`src/rtl/cpu_step_ctrl_pkg.sv`:
```
// Shared definitions for the CPU single-step / free-run clock-enable controller.
package cpu_step_ctrl_pkg;

  typedef enum logic [2:0] {
    IDLE     = 3'd0,
    DEBOUNCE = 3'd1,
    FIRE     = 3'd2,
    HELD     = 3'd3,
    RUN      = 3'd4
  } state_t;

  localparam int DB_CYCLES_DEF = 500000;
  localparam int RUN_DIV_DEF   = 5000000;

endpackage

```
`src/rtl/cpu_step_ctrl_btn_debounce.sv`:
```
// 2-FF synchronizer plus a stable-cycle counter; stable rises once the counter
// has run DB_CYCLES cycles since the last clr.
module btn_debounce
  import cpu_step_ctrl_pkg::*;
#(
  parameter int DB_CYCLES = DB_CYCLES_DEF
) (
  input  logic clk,
  input  logic reset,
  input  logic raw,
  input  logic clr,
  output logic s,
  output logic stable
);

  localparam int CW = $clog2(DB_CYCLES + 1);
  localparam logic [CW-1:0] CNT_LAST = CW'(DB_CYCLES - 1);

  logic          meta;
  logic [CW-1:0] cnt;

  always_ff @(posedge clk or posedge reset) begin
    if (reset) begin
      meta <= 1'b0;
      s    <= 1'b0;
      cnt  <= '0;
    end else begin
      meta <= raw;
      s    <= meta;
      if (clr)
        cnt <= '0;
      else if (cnt != CNT_LAST)
        cnt <= cnt + CW'(1);
    end
  end

  assign stable = (cnt == CNT_LAST);

endmodule

```
`src/rtl/cpu_step_ctrl.sv`:
```
// Single-step / free-run clock-enable generator for a pipelined core.
// Optional macro STEP_AUTOREPEAT_EN adds hold-to-repeat stepping in HELD.
module cpu_step_ctrl
  import cpu_step_ctrl_pkg::*;
#(
  parameter int DB_CYCLES = DB_CYCLES_DEF,
  parameter int RUN_DIV   = RUN_DIV_DEF,
  parameter int CNT_W     = 16
) (
  input  logic             clk,
  input  logic             reset,
  input  logic             step_btn,
  input  logic             run_sw,
  input  logic             halt,
  output logic             cpu_en,
  output logic [CNT_W-1:0] cycle_cnt,
  output logic             running
);

  localparam int DIV_W = $clog2(RUN_DIV + 1);
  localparam logic [DIV_W-1:0] DIV_LAST = DIV_W'(RUN_DIV - 1);

  state_t           state, state_n;
  logic [DIV_W-1:0] div, div_n;
  logic             btn_s, run_s;
  logic             db_clr, db_stable;
  logic             run_stable_unused;

  btn_debounce #(.DB_CYCLES(DB_CYCLES)) u_btn (
    .clk    (clk),
    .reset  (reset),
    .raw    (step_btn),
    .clr    (db_clr),
    .s      (btn_s),
    .stable (db_stable)
  );

  // The run switch only needs synchronizing; its counter is held cleared.
  btn_debounce #(.DB_CYCLES(DB_CYCLES)) u_run (
    .clk    (clk),
    .reset  (reset),
    .raw    (run_sw),
    .clr    (1'b1),
    .s      (run_s),
    .stable (run_stable_unused)
  );

  always_comb begin
    state_n = state;
    div_n   = '0;
    db_clr  = 1'b1;
    cpu_en  = 1'b0;
    unique case (state)
      IDLE: begin
        if (run_s && !halt)
          state_n = RUN;
        else if (btn_s)
          state_n = DEBOUNCE;
      end
      DEBOUNCE: begin
        db_clr = 1'b0;
        if (!btn_s)
          state_n = IDLE;
        else if (db_stable)
          state_n = FIRE;
      end
      FIRE: begin
        cpu_en  = !halt;
        state_n = HELD;
      end
      HELD: begin
        // Any high sample restarts the release count.
        db_clr = btn_s;
        if (!btn_s && db_stable)
          state_n = IDLE;
`ifdef STEP_AUTOREPEAT_EN
        if (btn_s) begin
          div_n  = (div == DIV_LAST) ? '0 : div + DIV_W'(1);
          cpu_en = (div == DIV_LAST) && !halt;
        end
`endif
      end
      RUN: begin
        if (!run_s || halt) begin
          state_n = IDLE;
        end else begin
          div_n  = (div == DIV_LAST) ? '0 : div + DIV_W'(1);
          cpu_en = (div == DIV_LAST);
        end
      end
      default: state_n = IDLE;
    endcase
  end

  always_ff @(posedge clk or posedge reset) begin
    if (reset) begin
      state     <= IDLE;
      div       <= '0;
      cycle_cnt <= '0;
    end else begin
      state <= state_n;
      div   <= div_n;
      if (cpu_en)
        cycle_cnt <= cycle_cnt + CNT_W'(1);
    end
  end

  assign running = (state == RUN);

endmodule

```
`config.mk`:
```
export PLATFORM = asap7
export DESIGN_NAME = cpu_step_ctrl
export DESIGN_NICKNAME = d
export VERILOG_FILES = /design/src/rtl/cpu_step_ctrl_pkg.sv /design/src/rtl/cpu_step_ctrl_btn_debounce.sv /design/src/rtl/cpu_step_ctrl.sv
export SDC_FILE = /design/constraint.sdc
export NUM_CORES = 1
export LEC_CHECK = 0
export BUFFER_PORTS_ARGS = -buffer_cell BUFx3_ASAP7_75t_R
export CORE_MARGIN = 2.5
export CORE_UTILIZATION = 55
export CORNER = BC
export CTS_CLUSTER_DIAMETER = 30
export DETAILED_ROUTE_END_ITERATION = 8
export MAX_ROUTING_LAYER = M5
export PLACE_DENSITY = 0.75
export SETUP_SLACK_MARGIN = 10.0
export SLEW_MARGIN = 20
export SYNTH_ARGS = -nofsm -noshare
export SYNTH_HDL_FRONTEND = slang
export SYNTH_HIERARCHICAL = 1
export SYNTH_MINIMUM_KEEP_SIZE = 0
export SYNTH_SLANG_ARGS = --single-unit
```
`constraint.sdc`:
```
# times in ps, capacitances in fF
create_clock -name clk -period 385 [get_ports clk]
set_input_delay 77 -clock clk [delete_from_list [all_inputs] [get_ports clk]]
set_output_delay 77 -clock clk [all_outputs]
set_load 0.5 [all_outputs]
```
### Yosys cells after proc, flatten, opt, wreduce, memory -nomap -nowiden

Cells that the tools add are included.

* output and inout bits: 18
* word-level logic and storage cells: 46
* flip-flop bits (word level): 65
* input port bits: 5

* add/subtract/negate cells: 3
* muxes and demuxes: 15
* equal/unequal tests: 11
* reduce and logical (&&, ||, !) cells: 9

Operators with widths (count)
* 23-bit 2-to-1 mux: 3
* 19-bit 2-to-1 mux: 2
* 23-bit by 1-bit adder with 23-bit output (second input constant): 1
* 23-bit == test (second input constant): 1
* 19-bit by 1-bit adder with 19-bit output (second input constant): 1
* 19-bit == test (second input constant): 1
* 19-bit inequality test (second input constant): 1
* 3-bit 2-to-1 mux: 6
* 16-bit by 1-bit adder with 16-bit output (second input constant): 1
* 3-bit case mux with 5 select lines: 1
* 3-bit by 2-bit == test with 1-bit output (second input constant): 2
* 1-bit case mux with 2 select lines: 2
* 4-bit AND reduction: 1
* 3-bit by 1-bit == test with 1-bit output (second input constant): 1
* 3-bit == test (second input constant): 1
* 1-bit logical NOT: 3
* 3-bit logical NOT: 1
* 3-bit by 2-bit inequality test with 1-bit output (second input constant): 1
* 3-bit inequality test (second input constant): 1
* 1-bit logical AND: 2
* 2-bit by 1-bit inequality test with 1-bit output (second input constant): 1
* 2-bit inequality test (second input constant): 1
* 2-bit nonzero test: 1
* 1-bit logical OR: 1
* 1-bit 2-to-1 mux: 1

### Logic depth before layout (Yosys ltp)

Gate-level depths: netlist (run 1).

* word-level depth: 4
* gate-level depth with buffers: 7
* depth with buffers taken out: 6

### Cells and area by module

Netlist (run 1), hierarchy kept.

Modules (own cells, without submodules)
* cpu_step_ctrl: instances 1, area an instance 30.982 µm², cells each 204, sequential area each 15.921 µm²
* btn_debounce: instances 2, area an instance 15.265 µm², cells each 95, sequential area each 7.961 µm²

### Least setup slack after synthesis (run 1)

Ideal clock, no wire load.

* path kind: reg2out
* from: reg div[0]
* to: out cpu_en
* data required time: 308.0 ps
* cell stages (with the launch flop): 7
* buffers on the path: 1
* path slack: 111.1 ps
* data arrival time: 196.9 ps
* cells stage by stage: DFFASRHQNx1 OR5x1 OR2x2 NOR2x1 AO22x1 BUFx2 AND2x2

* cells in the longest elaborated chain, start to end: 3

Ends and longest elaborated chain
* start, declared: line cpu_step_ctrl.sv:24 `logic [DIV_W-1:0] div, div_n;`
* start signal, assigned: line cpu_step_ctrl.sv:102 `div <= div_n;`
* 23-bit == test: line cpu_step_ctrl.sv:88 `cpu_en = (div == DIV_LAST);`
* 1-bit 2-to-1 mux: line cpu_step_ctrl.sv:84 `if (!run_s || halt) begin`
* 1-bit case mux with 2 select lines: line cpu_step_ctrl.sv:53 `unique case (state)`
* end, declared: line cpu_step_ctrl.sv:15 `output logic cpu_en,`

No other way between the ends.

### Final worst setup path (run 1)

Ends and elaborated chain as after synthesis.

==> flow_summary.json, run 1 <==
{
  "status": "finished clean",
  "cp.depth": 6,
  "use_m4": 0.01327,
  "dp_hpwl_um": 559.6,
  "cp.arrival_ps": 270,
  "worst-slew-pin-transition_ps": 151.5,
  "setup_viol": 0,
  "num_rows": 33,
  "power_switching_w": 0.0001141,
  "drtAntennaViolNets": 0,
  "grt_pass1_vias": 2678,
  "layout-drive-gt1-share": 0.2544,
  "ir_drop_v": 0.002143,
  "critPathMaxStageDelay_ps": 57,
  "insertedDiodeCount": 0,
  "drtPass1Iterations": 3,
  "ctsLongestPathBuffers": 2,
  "crit_path_start": "div[0]$_DFF_PP0_",
  "combPwrFrac": 0.062,
  "reg2reg_to": "div[22]$_DFF_PP0_",
  "cts_num_sinks": 65,
  "cp_top_family": "simple AND/OR/NAND/NOR gates",
  "worstSetupEndpoint": "cpu_en",
  "top_usage_layer": "M2",
  "swShare": 0.3081,
  "grt_util_m2": 0.1065,
  "multi_input_area_um2": 19.89,
  "worst_ep_required_time_ps": 308,
  "slowest_stage": "DFFASRHQNx1",
  "cp-start-kind": "register",
  "min_period_ps": 347.3,
  "crit_buf_inv": 1,
  "die_x_um": 14.26,
  "clock-root-buffer": "BUFx2",
  "slew_viol_final": 0,
  "rsz0062_at_grt": "false",
  "drcViolationCount": 0,
  "syn_inst": 305,
  "worstSetupEndpointType": "primary output",
  "drt-initial-drc-count": 76,
  "power.clock.fraction": 0.500,
  "pin_count": 23,
  "use_m3": 0.08610,
  "crit_chain": "OR5x1 -> OR2x2 -> NOR2x1 -> AO22x1 -> AND2x2 -> BUFx3",
  "finalPower_w": 0.0003703,
  "hold_viol": 0,
  "ctsResizeCount": 0,
  "rr_worst_depth": 6,
  "postCtsHoldBufs": 0,
  "synth_area_um2": 47.18,
  "clk_pin_slew_ps": 24,
  "tns_ps": 0,
  "relSlewSlack": 0.5266,
  "holdWs_ps": 27.42,
  "rr_startpoint": "div[0]$_DFF_PP0_",
  "avgViaCountPerCell": 6.505,
  "coreArea_um2": 81.79,
  "grt_max_degree": 26,
  "drt-wirelength-per-cell_um": 1.633,
  "htree_levels": 3,
  "track_usage": 0.05876,
  "register_area_um2": 24.64,
  "drt-total-wl_um": 756,
  "cts_buffers": 9,
  "reg2reg_slack_ps": 109,
  "vias": 3012,
  "p_leak_nw": 27.27,
  "sequentialPowerShare": 0.438,
  "cts_tree": "done",
  "internal_power_w": 0.0002562,
  "die_area_um2": 203.4,
  "drv_cap": 0,
  "final_nets": 397,
  "yosys_warnings": 34,
  "start_util": 0.5768,
  "fillerInstances": 437,
  "mostFrequentLayoutCells": "DFFASRHQNx1, TIEHIx1, INVx1",
  "hold_class": "in -> async",
  "chipHeight_um": 14.26,
  "fin_worst_skew_ps": 5.116,
  "period_share": 0.9021,
  "place_congestion": 0.6249,
  "avgSynthCellArea_um2": 0.1547,
  "overflow": 0,
  "area_growth_syn_to_layout_pct": 15.88,
  "port-buffer-count": 22,
  "powerDensity_nw_per_um2": 6773,
  "fmax_mhz": 2879,
  "grt_pass1_wl_um": 1256,
  "crit_type": "reg -> out",
  "clock_latency_ps": 47,
  "cts_setup_buffers": 0,
  "worst-path-max-fanout": 13
}
routing by layer:
metal  up-vias  share of wire  wire length (µm)
M3         172           0.48               362
M4          22          0.090                68
M2        1668           0.41               307
M7           -              0                 0
M5           0          0.022                17
M6           0              0                 0
M1        1150              -                 -
metrics by stage:
stage | utilization | std cells | setup WS [ps] | area [µm²]
after floorplan | - | 367 | 111.1 | 49.89
after global placement | 0.6481 | 447 | 91.08 | 53.01
after detailed placement | 0.6481 | 447 | 88.87 | 53.01
after CTS | 0.6684 | 463 | 35.64 | 54.68
after global routing | 0.6684 | 463 | 25.73 | 54.68
final | 0.6684 | 463 | 37.70 | 54.68
power by group through the flow:
stage | registers, W | logic, W | clock network [W]
detailed placement | 0.000168 | 0.0000227 | 0
CTS | 0.000162 | 0.0000227 | 0.000186
floorplan | 0.000168 | 0.0000193 | 0
finish | 0.000162 | 0.0000228 | 0.000185
global route | 0.000163 | 0.0000247 | 0.000195
global placement | 0.000168 | 0.0000226 | 0
sequential cells by signal, summed over array words and instances, names as in the netlist:
signal / cells
div: 23
cycle_cnt: 16
u_btn/cnt: 19
u_run/s: 1
u_run/meta: 1
state: 3
u_btn/s: 1
u_btn/meta: 1
area by class of cell:
type                       instances  share of cell area
tap                               66             0.03520
clock buffer                      13             0.02613
tie                               65             0.05200
inverter                          39             0.03120
timing repair buffer              23             0.03680
clock inverter                     3            0.004267
multi-input combinational        189              0.3637
sequential                        65              0.4507
worst min-delay path by stage:
stage	slack [ps]	end
CTS	25	u_run/meta$_DFF_PP0_
global placement	31	u_run/s$_DFF_PP0_
floorplan	31	u_btn/s$_DFF_PP0_
global route	24	u_btn/meta$_DFF_PP0_
finish	27	u_run/meta$_DFF_PP0_
detailed placement	31	u_run/s$_DFF_PP0_
Note: power is estimated with default switching activity, not from simulation.
==> run 2, diff against run 1 <==
Settings changed: BUFFER_PORTS_ARGS -buffer_cell BUFx3_ASAP7_75t_R to not set, DONT_BUFFER_PORTS set to 1, PLACE_DENSITY 0.75 to 0.73.
==> flow_summary.json, run 2 (synthesis results as in run 1) <==
{
  "status": "finished clean",
  "wl_m4_um": 67,
  "die_x_um": 14.26,
  "worst-path-max-fanout": 13,
  "drt-initial-drc-count": 107,
  "htree_levels": 3,
  "overflow": 0,
  "postCtsHoldBufs": 0,
  "slew_viol_final": 0,
  "rsz0062_at_grt": "false",
  "hold_class": "in -> async",
  "crit_type": "reg -> out",
  "wl_m3_um": 339,
  "cts_tree": "done",
  "cp-start-kind": "register",
  "insertedDiodeCount": 0,
  "area_growth_syn_to_layout_pct": 11.74,
  "largest_register_ffs": 23,
  "drv_cap": 0,
  "ctsResizeCount": 0,
  "cts_setup_buffers": 0,
  "holdWs_ps": 16.18,
  "drt-wirelength-per-cell_um": 1.680,
  "avgViaCountPerCell": 6.642,
  "cts_num_sinks": 65,
  "cts_buffers": 9,
  "hold_viol": 0,
  "clk_pin_slew_ps": 22,
  "coreArea_um2": 81.79,
  "port-buffer-count": 0,
  "ctsLongestPathBuffers": 2,
  "pin_count": 23,
  "clock_latency_ps": 45,
  "drtAntennaViolNets": 0,
  "grt_pass1_wl_um": 1235,
  "track_usage": 0.05856,
  "drcViolationCount": 0,
  "grt_pass1_vias": 2611,
  "drt-m2-wl_um": 310,
  "num_rows": 33,
  "mostFrequentLayoutCells": "DFFASRHQNx1, TIEHIx1, INVx1",
  "fin_worst_skew_ps": 3.496,
  "dp_hpwl_um": 542.5,
  "period_share": 0.8707,
  "setup_viol": 0,
  "clock-root-buffer": "BUFx2",
  "start_util": 0.5768,
  "ir_drop_v": 0.001886,
  "vias": 2929,
  "chipHeight_um": 14.26,
  "placed_cells": 425,
  "finalNonFillerCells": 441,
  "reg_top3": "div x23, u_btn/cnt x19, cycle_cnt x16",
  "top_register": "div",
  "fmax_mhz": 2983,
  "final_nets": 375,
  "cp.arrival_ps": 258,
  "drtPass1Iterations": 4,
  "relSlewSlack": 0.4741,
  "p_leak_nw": 24.40,
  "die_area_um2": 203.4,
  "layout-drive-gt1-share": 0.2107,
  "tns_ps": 0,
  "worst-slew-pin-transition_ps": 168.3,
  "powerDensity_nw_per_um2": 6848,
  "grt_max_degree": 28,
  "min_period_ps": 335.2,
  "place_congestion": 0.5915,
  "worst_ep_required_time_ps": 308,
  "drt-total-wl_um": 741,
  "worstSetupEndpointType": "primary output"
}
==> run 2: cell count changes in the layout (fill, tap and decap cells not counted), sizes merged <==
cell	delta
BUF	-20
INV	-2
==> run 2: metrics by stage <==
step                      instance area (µm²)  setup WS (ps)  total power, W  utilization
after floorplan                         49.89          111.1       0.0001869            -
after global placement                  51.09          104.9       0.0001886       0.6246
after detailed placement                51.09          103.1       0.0001887       0.6246
after CTS                               52.72          50.50       0.0003637       0.6446
after global routing                    52.72          38.78       0.0003755       0.6446
final                                   52.72          49.76       0.0003610       0.6446
==> run 2: critical path, cell delays in order, from the launching register on <==
cell and delay, ps:
DFFASRHQNx1 56, OR5x1 46, OR2x2 26, NOR2x1 14, AO22x1 42, AND2x2 27
==> run 2: cell type report <==
| class | count | area (µm²) |
|---|---|---|
| Tie cell | 65 | 2.843 |
| Timing Repair Buffer | 1 | 0.08748 |
| Clock inverter | 1 | 0.07290 |
| Multi-Input combinational cell | 189 | 19.89 |
| Fill cell | 420 | 29.07 |
| Tap cell | 66 | 1.925 |
| Sequential cell | 65 | 24.64 |
| Clock buffer | 15 | 1.560 |
| Inverter | 39 | 1.706 |
==> run 2: final timing paths <==
kind	start	endpoint	slack, ps	cells past startpoint
max	div[0]$_DFF_PP0_	cpu_en	50	5
min	reset	u_run/meta$_DFF_PP0_	16	1
max reg2reg	div[0]$_DFF_PP0_	div[22]$_DFF_PP0_	113	6
min reg2reg	u_btn/meta$_DFF_PP0_	u_btn/s$_DFF_PP0_	28	1
max in group asynchronous	reset	cycle_cnt[12]$_DFFE_PP0P_	248	2
min in group clk	step_btn	u_btn/meta$_DFF_PP0_	18	0
==> run 2: routing by layer <==
| metal | global-route usage | part of all wire | vias up |
|---|---|---|---|
| M1 | - | - | 1105 |
| M2 | 0.1077 | 0.42 | 1644 |
| M3 | 0.07920 | 0.46 | 159 |
| M4 | 0.01763 | 0.090 | 21 |
| M5 | 0.01679 | 0.031 | 0 |
| M6 | - | 0 | 0 |
| M7 | - | 0 | - |
==> run 2: report_power, final <==
| group | leakage (nW) | internal [W] | switching (W) |
|---|---|---|---|
| Sequential | 6.97 | 0.000160 | 0.00000210 |
| Clock | 1.21 | 0.0000910 | 0.0000866 |
| Combinational | 16.2 | 0.00000378 | 0.0000173 |
| Total | 24.4 | 0.000255 | 0.000106 |
==> run 3, diff against run 2 <==
Settings changed: CORE_MARGIN 2.5 to not set, CTS_CLUSTER_DIAMETER 30 to not set.
==> flow_summary.json, run 3 (synthesis results as in run 1) <==
{
  "utilization": 0.6256,
  "start_util": 0.5566,
  "clock-root-buffer": "BUFx2",
  "placed_cell_area_um2": 51.15,
  "status": "finished clean",
  "reg2reg_slack_ps": 110,
  "swShare": 0.2919,
  "hold_class": "in -> async",
  "period_share": 0.8735,
  "setup_viol": 0,
  "ctsResizeCount": 0,
  "min_period_ps": 336.3,
  "drtAntennaViolNets": 0,
  "mostFrequentLayoutCells": "DFFASRHQNx1, TIEHIx1, INVx1",
  "tns_ps": 0,
  "die_area_um2": 126.8,
  "area_growth_syn_to_layout_pct": 12.39,
  "internal_power_w": 0.0002742,
  "drt-total-wl_um": 729,
  "relSlewSlack": 0.4601,
  "power_switching_w": 0.0001130,
  "sequentialPowerShare": 0.420,
  "rr_worst_depth": 6,
  "finalNonFillerCells": 443,
  "cts_setup_buffers": 0,
  "ir_drop_v": 0.002621,
  "reg2reg_to": "div[22]$_DFF_PP0_",
  "crit_chain": "OR5x1 -> OR2x2 -> NOR2x1 -> AO22x1 -> AND2x2",
  "chipHeight_um": 11.26,
  "final_nets": 375,
  "layout-drive-gt1-share": 0.2107,
  "grt_pass1_vias": 2670,
  "fillerInstances": 426,
  "cts_tree": "done",
  "clk_pin_slew_ps": 25,
  "dp_hpwl_um": 516.4,
  "postCtsHoldBufs": 0,
  "powerDensity_nw_per_um2": 7302,
  "htree_levels": 3,
  "fin_worst_skew_ps": 3.895,
  "holdWs_ps": 13.03,
  "register_area_um2": 24.64,
  "power.clock.fraction": 0.526,
  "slowest_stage": "DFFASRHQNx1",
  "cts_num_sinks": 65,
  "worst-path-max-fanout": 13,
  "track_usage": 0.09793,
  "grt_pass1_wl_um": 1223,
  "placed_cells": 427,
  "die_x_um": 11.26,
  "worstSetupEndpointType": "primary output",
  "drv_cap": 0,
  "worstSetupEndpoint": "cpu_en",
  "num_rows": 34,
  "insertedDiodeCount": 0,
  "worst-slew-pin-transition_ps": 172.8,
  "reg_top3": "div x23, u_btn/cnt x19, cycle_cnt x16",
  "place_congestion": 0.5688,
  "finalInstanceArea_um2": 53.03,
  "drt-wirelength-per-cell_um": 1.646,
  "top_register": "div",
  "grt_util_m2": 0.1800,
  "overflow": 0,
  "multi_input_area_um2": 19.89,
  "drcViolationCount": 0,
  "drtPass1Iterations": 4,
  "cts_buffers": 9,
  "pin_count": 23,
  "critPathMaxStageDelay_ps": 57,
  "vias": 2966,
  "rsz0062_at_grt": "false",
  "drt-initial-drc-count": 137,
  "port-buffer-count": 0,
  "crit_path_start": "div[0]$_DFF_PP0_",
  "grt_max_degree": 28,
  "cp.arrival_ps": 259,
  "cp-start-kind": "register",
  "combPwrFrac": 0.055,
  "ctsLongestPathBuffers": 2,
  "coreArea_um2": 84.77,
  "rr_startpoint": "div[0]$_DFF_PP0_",
  "clock_latency_ps": 46,
  "top_usage_layer": "M2",
  "slew_viol_final": 0,
  "p_leak_nw": 24.70,
  "crit_type": "reg -> out",
  "worst_ep_required_time_ps": 308,
  "hold_viol": 0,
  "largest_register_ffs": 23,
  "fmax_mhz": 2973,
  "avgViaCountPerCell": 6.695,
  "use_m3": 0.1406,
  "use_m4": 0.02519
}
==> run 3: worst min-delay path by stage <==
stage / start / endpoint / slack [ps] / depth (start not counted)
2_1_floorplan: u_btn/meta$_DFF_PP0_ / u_btn/s$_DFF_PP0_ / 31 / 1
3_5_place_dp: u_run/meta$_DFF_PP0_ / u_run/s$_DFF_PP0_ / 32 / 1
4_1_cts: reset / u_run/s$_DFF_PP0_ / 12 / 1
6_report: reset / u_run/s$_DFF_PP0_ / 13 / 1
3_3_place_gp: u_run/meta$_DFF_PP0_ / u_run/s$_DFF_PP0_ / 31 / 1
5_1_grt: reset / u_run/s$_DFF_PP0_ / 9 / 1
==> run 3: layer usage <==
layer / wire (µm) / part of all wire
M7: 0 / 0
M6: 0 / 0
M5: 14 / 0.019
M4: 76 / 0.10
M3: 352 / 0.48
M2: 285 / 0.39
==> run 3: area by class of cell <==
cell class | instances | area share
Tap cell | 68 | 0.03739
Timing Repair Buffer | 1 | 0.001650
Sequential cell | 65 | 0.4647
Multi-Input combinational cell | 189 | 0.3750
Clock buffer | 14 | 0.03217
Tie cell | 65 | 0.05362
Inverter | 39 | 0.03217
Clock inverter | 2 | 0.003299
==> run 3: power by group through the flow <==
stage	registers, W	clock network (W)	logic [W]
floorplan	0.000168	0	0.0000193
global placement	0.000168	0	0.0000208
detailed placement	0.000168	0	0.0000209
CTS	0.000162	0.000206	0.0000210
global route	0.000163	0.000214	0.0000228
finish	0.000162	0.000204	0.0000212
==> run 3: critical path: cells and delay by family, from the launching register on <==
family,cells,cell delay (ps)
flip-flops,1,57
AO/OA/AOI/OAI,1,42
AND/OR/NAND/NOR,4,113
==> run 3: stage by stage <==
stage          setup WS [ps]  power [W]
2_1_floorplan          111.1  0.0001869
3_3_place_gp           105.3  0.0001886
3_5_place_dp           101.3  0.0001888
4_1_cts                48.62  0.0003893
5_1_grt                38.11  0.0003992
6_report               48.69  0.0003872
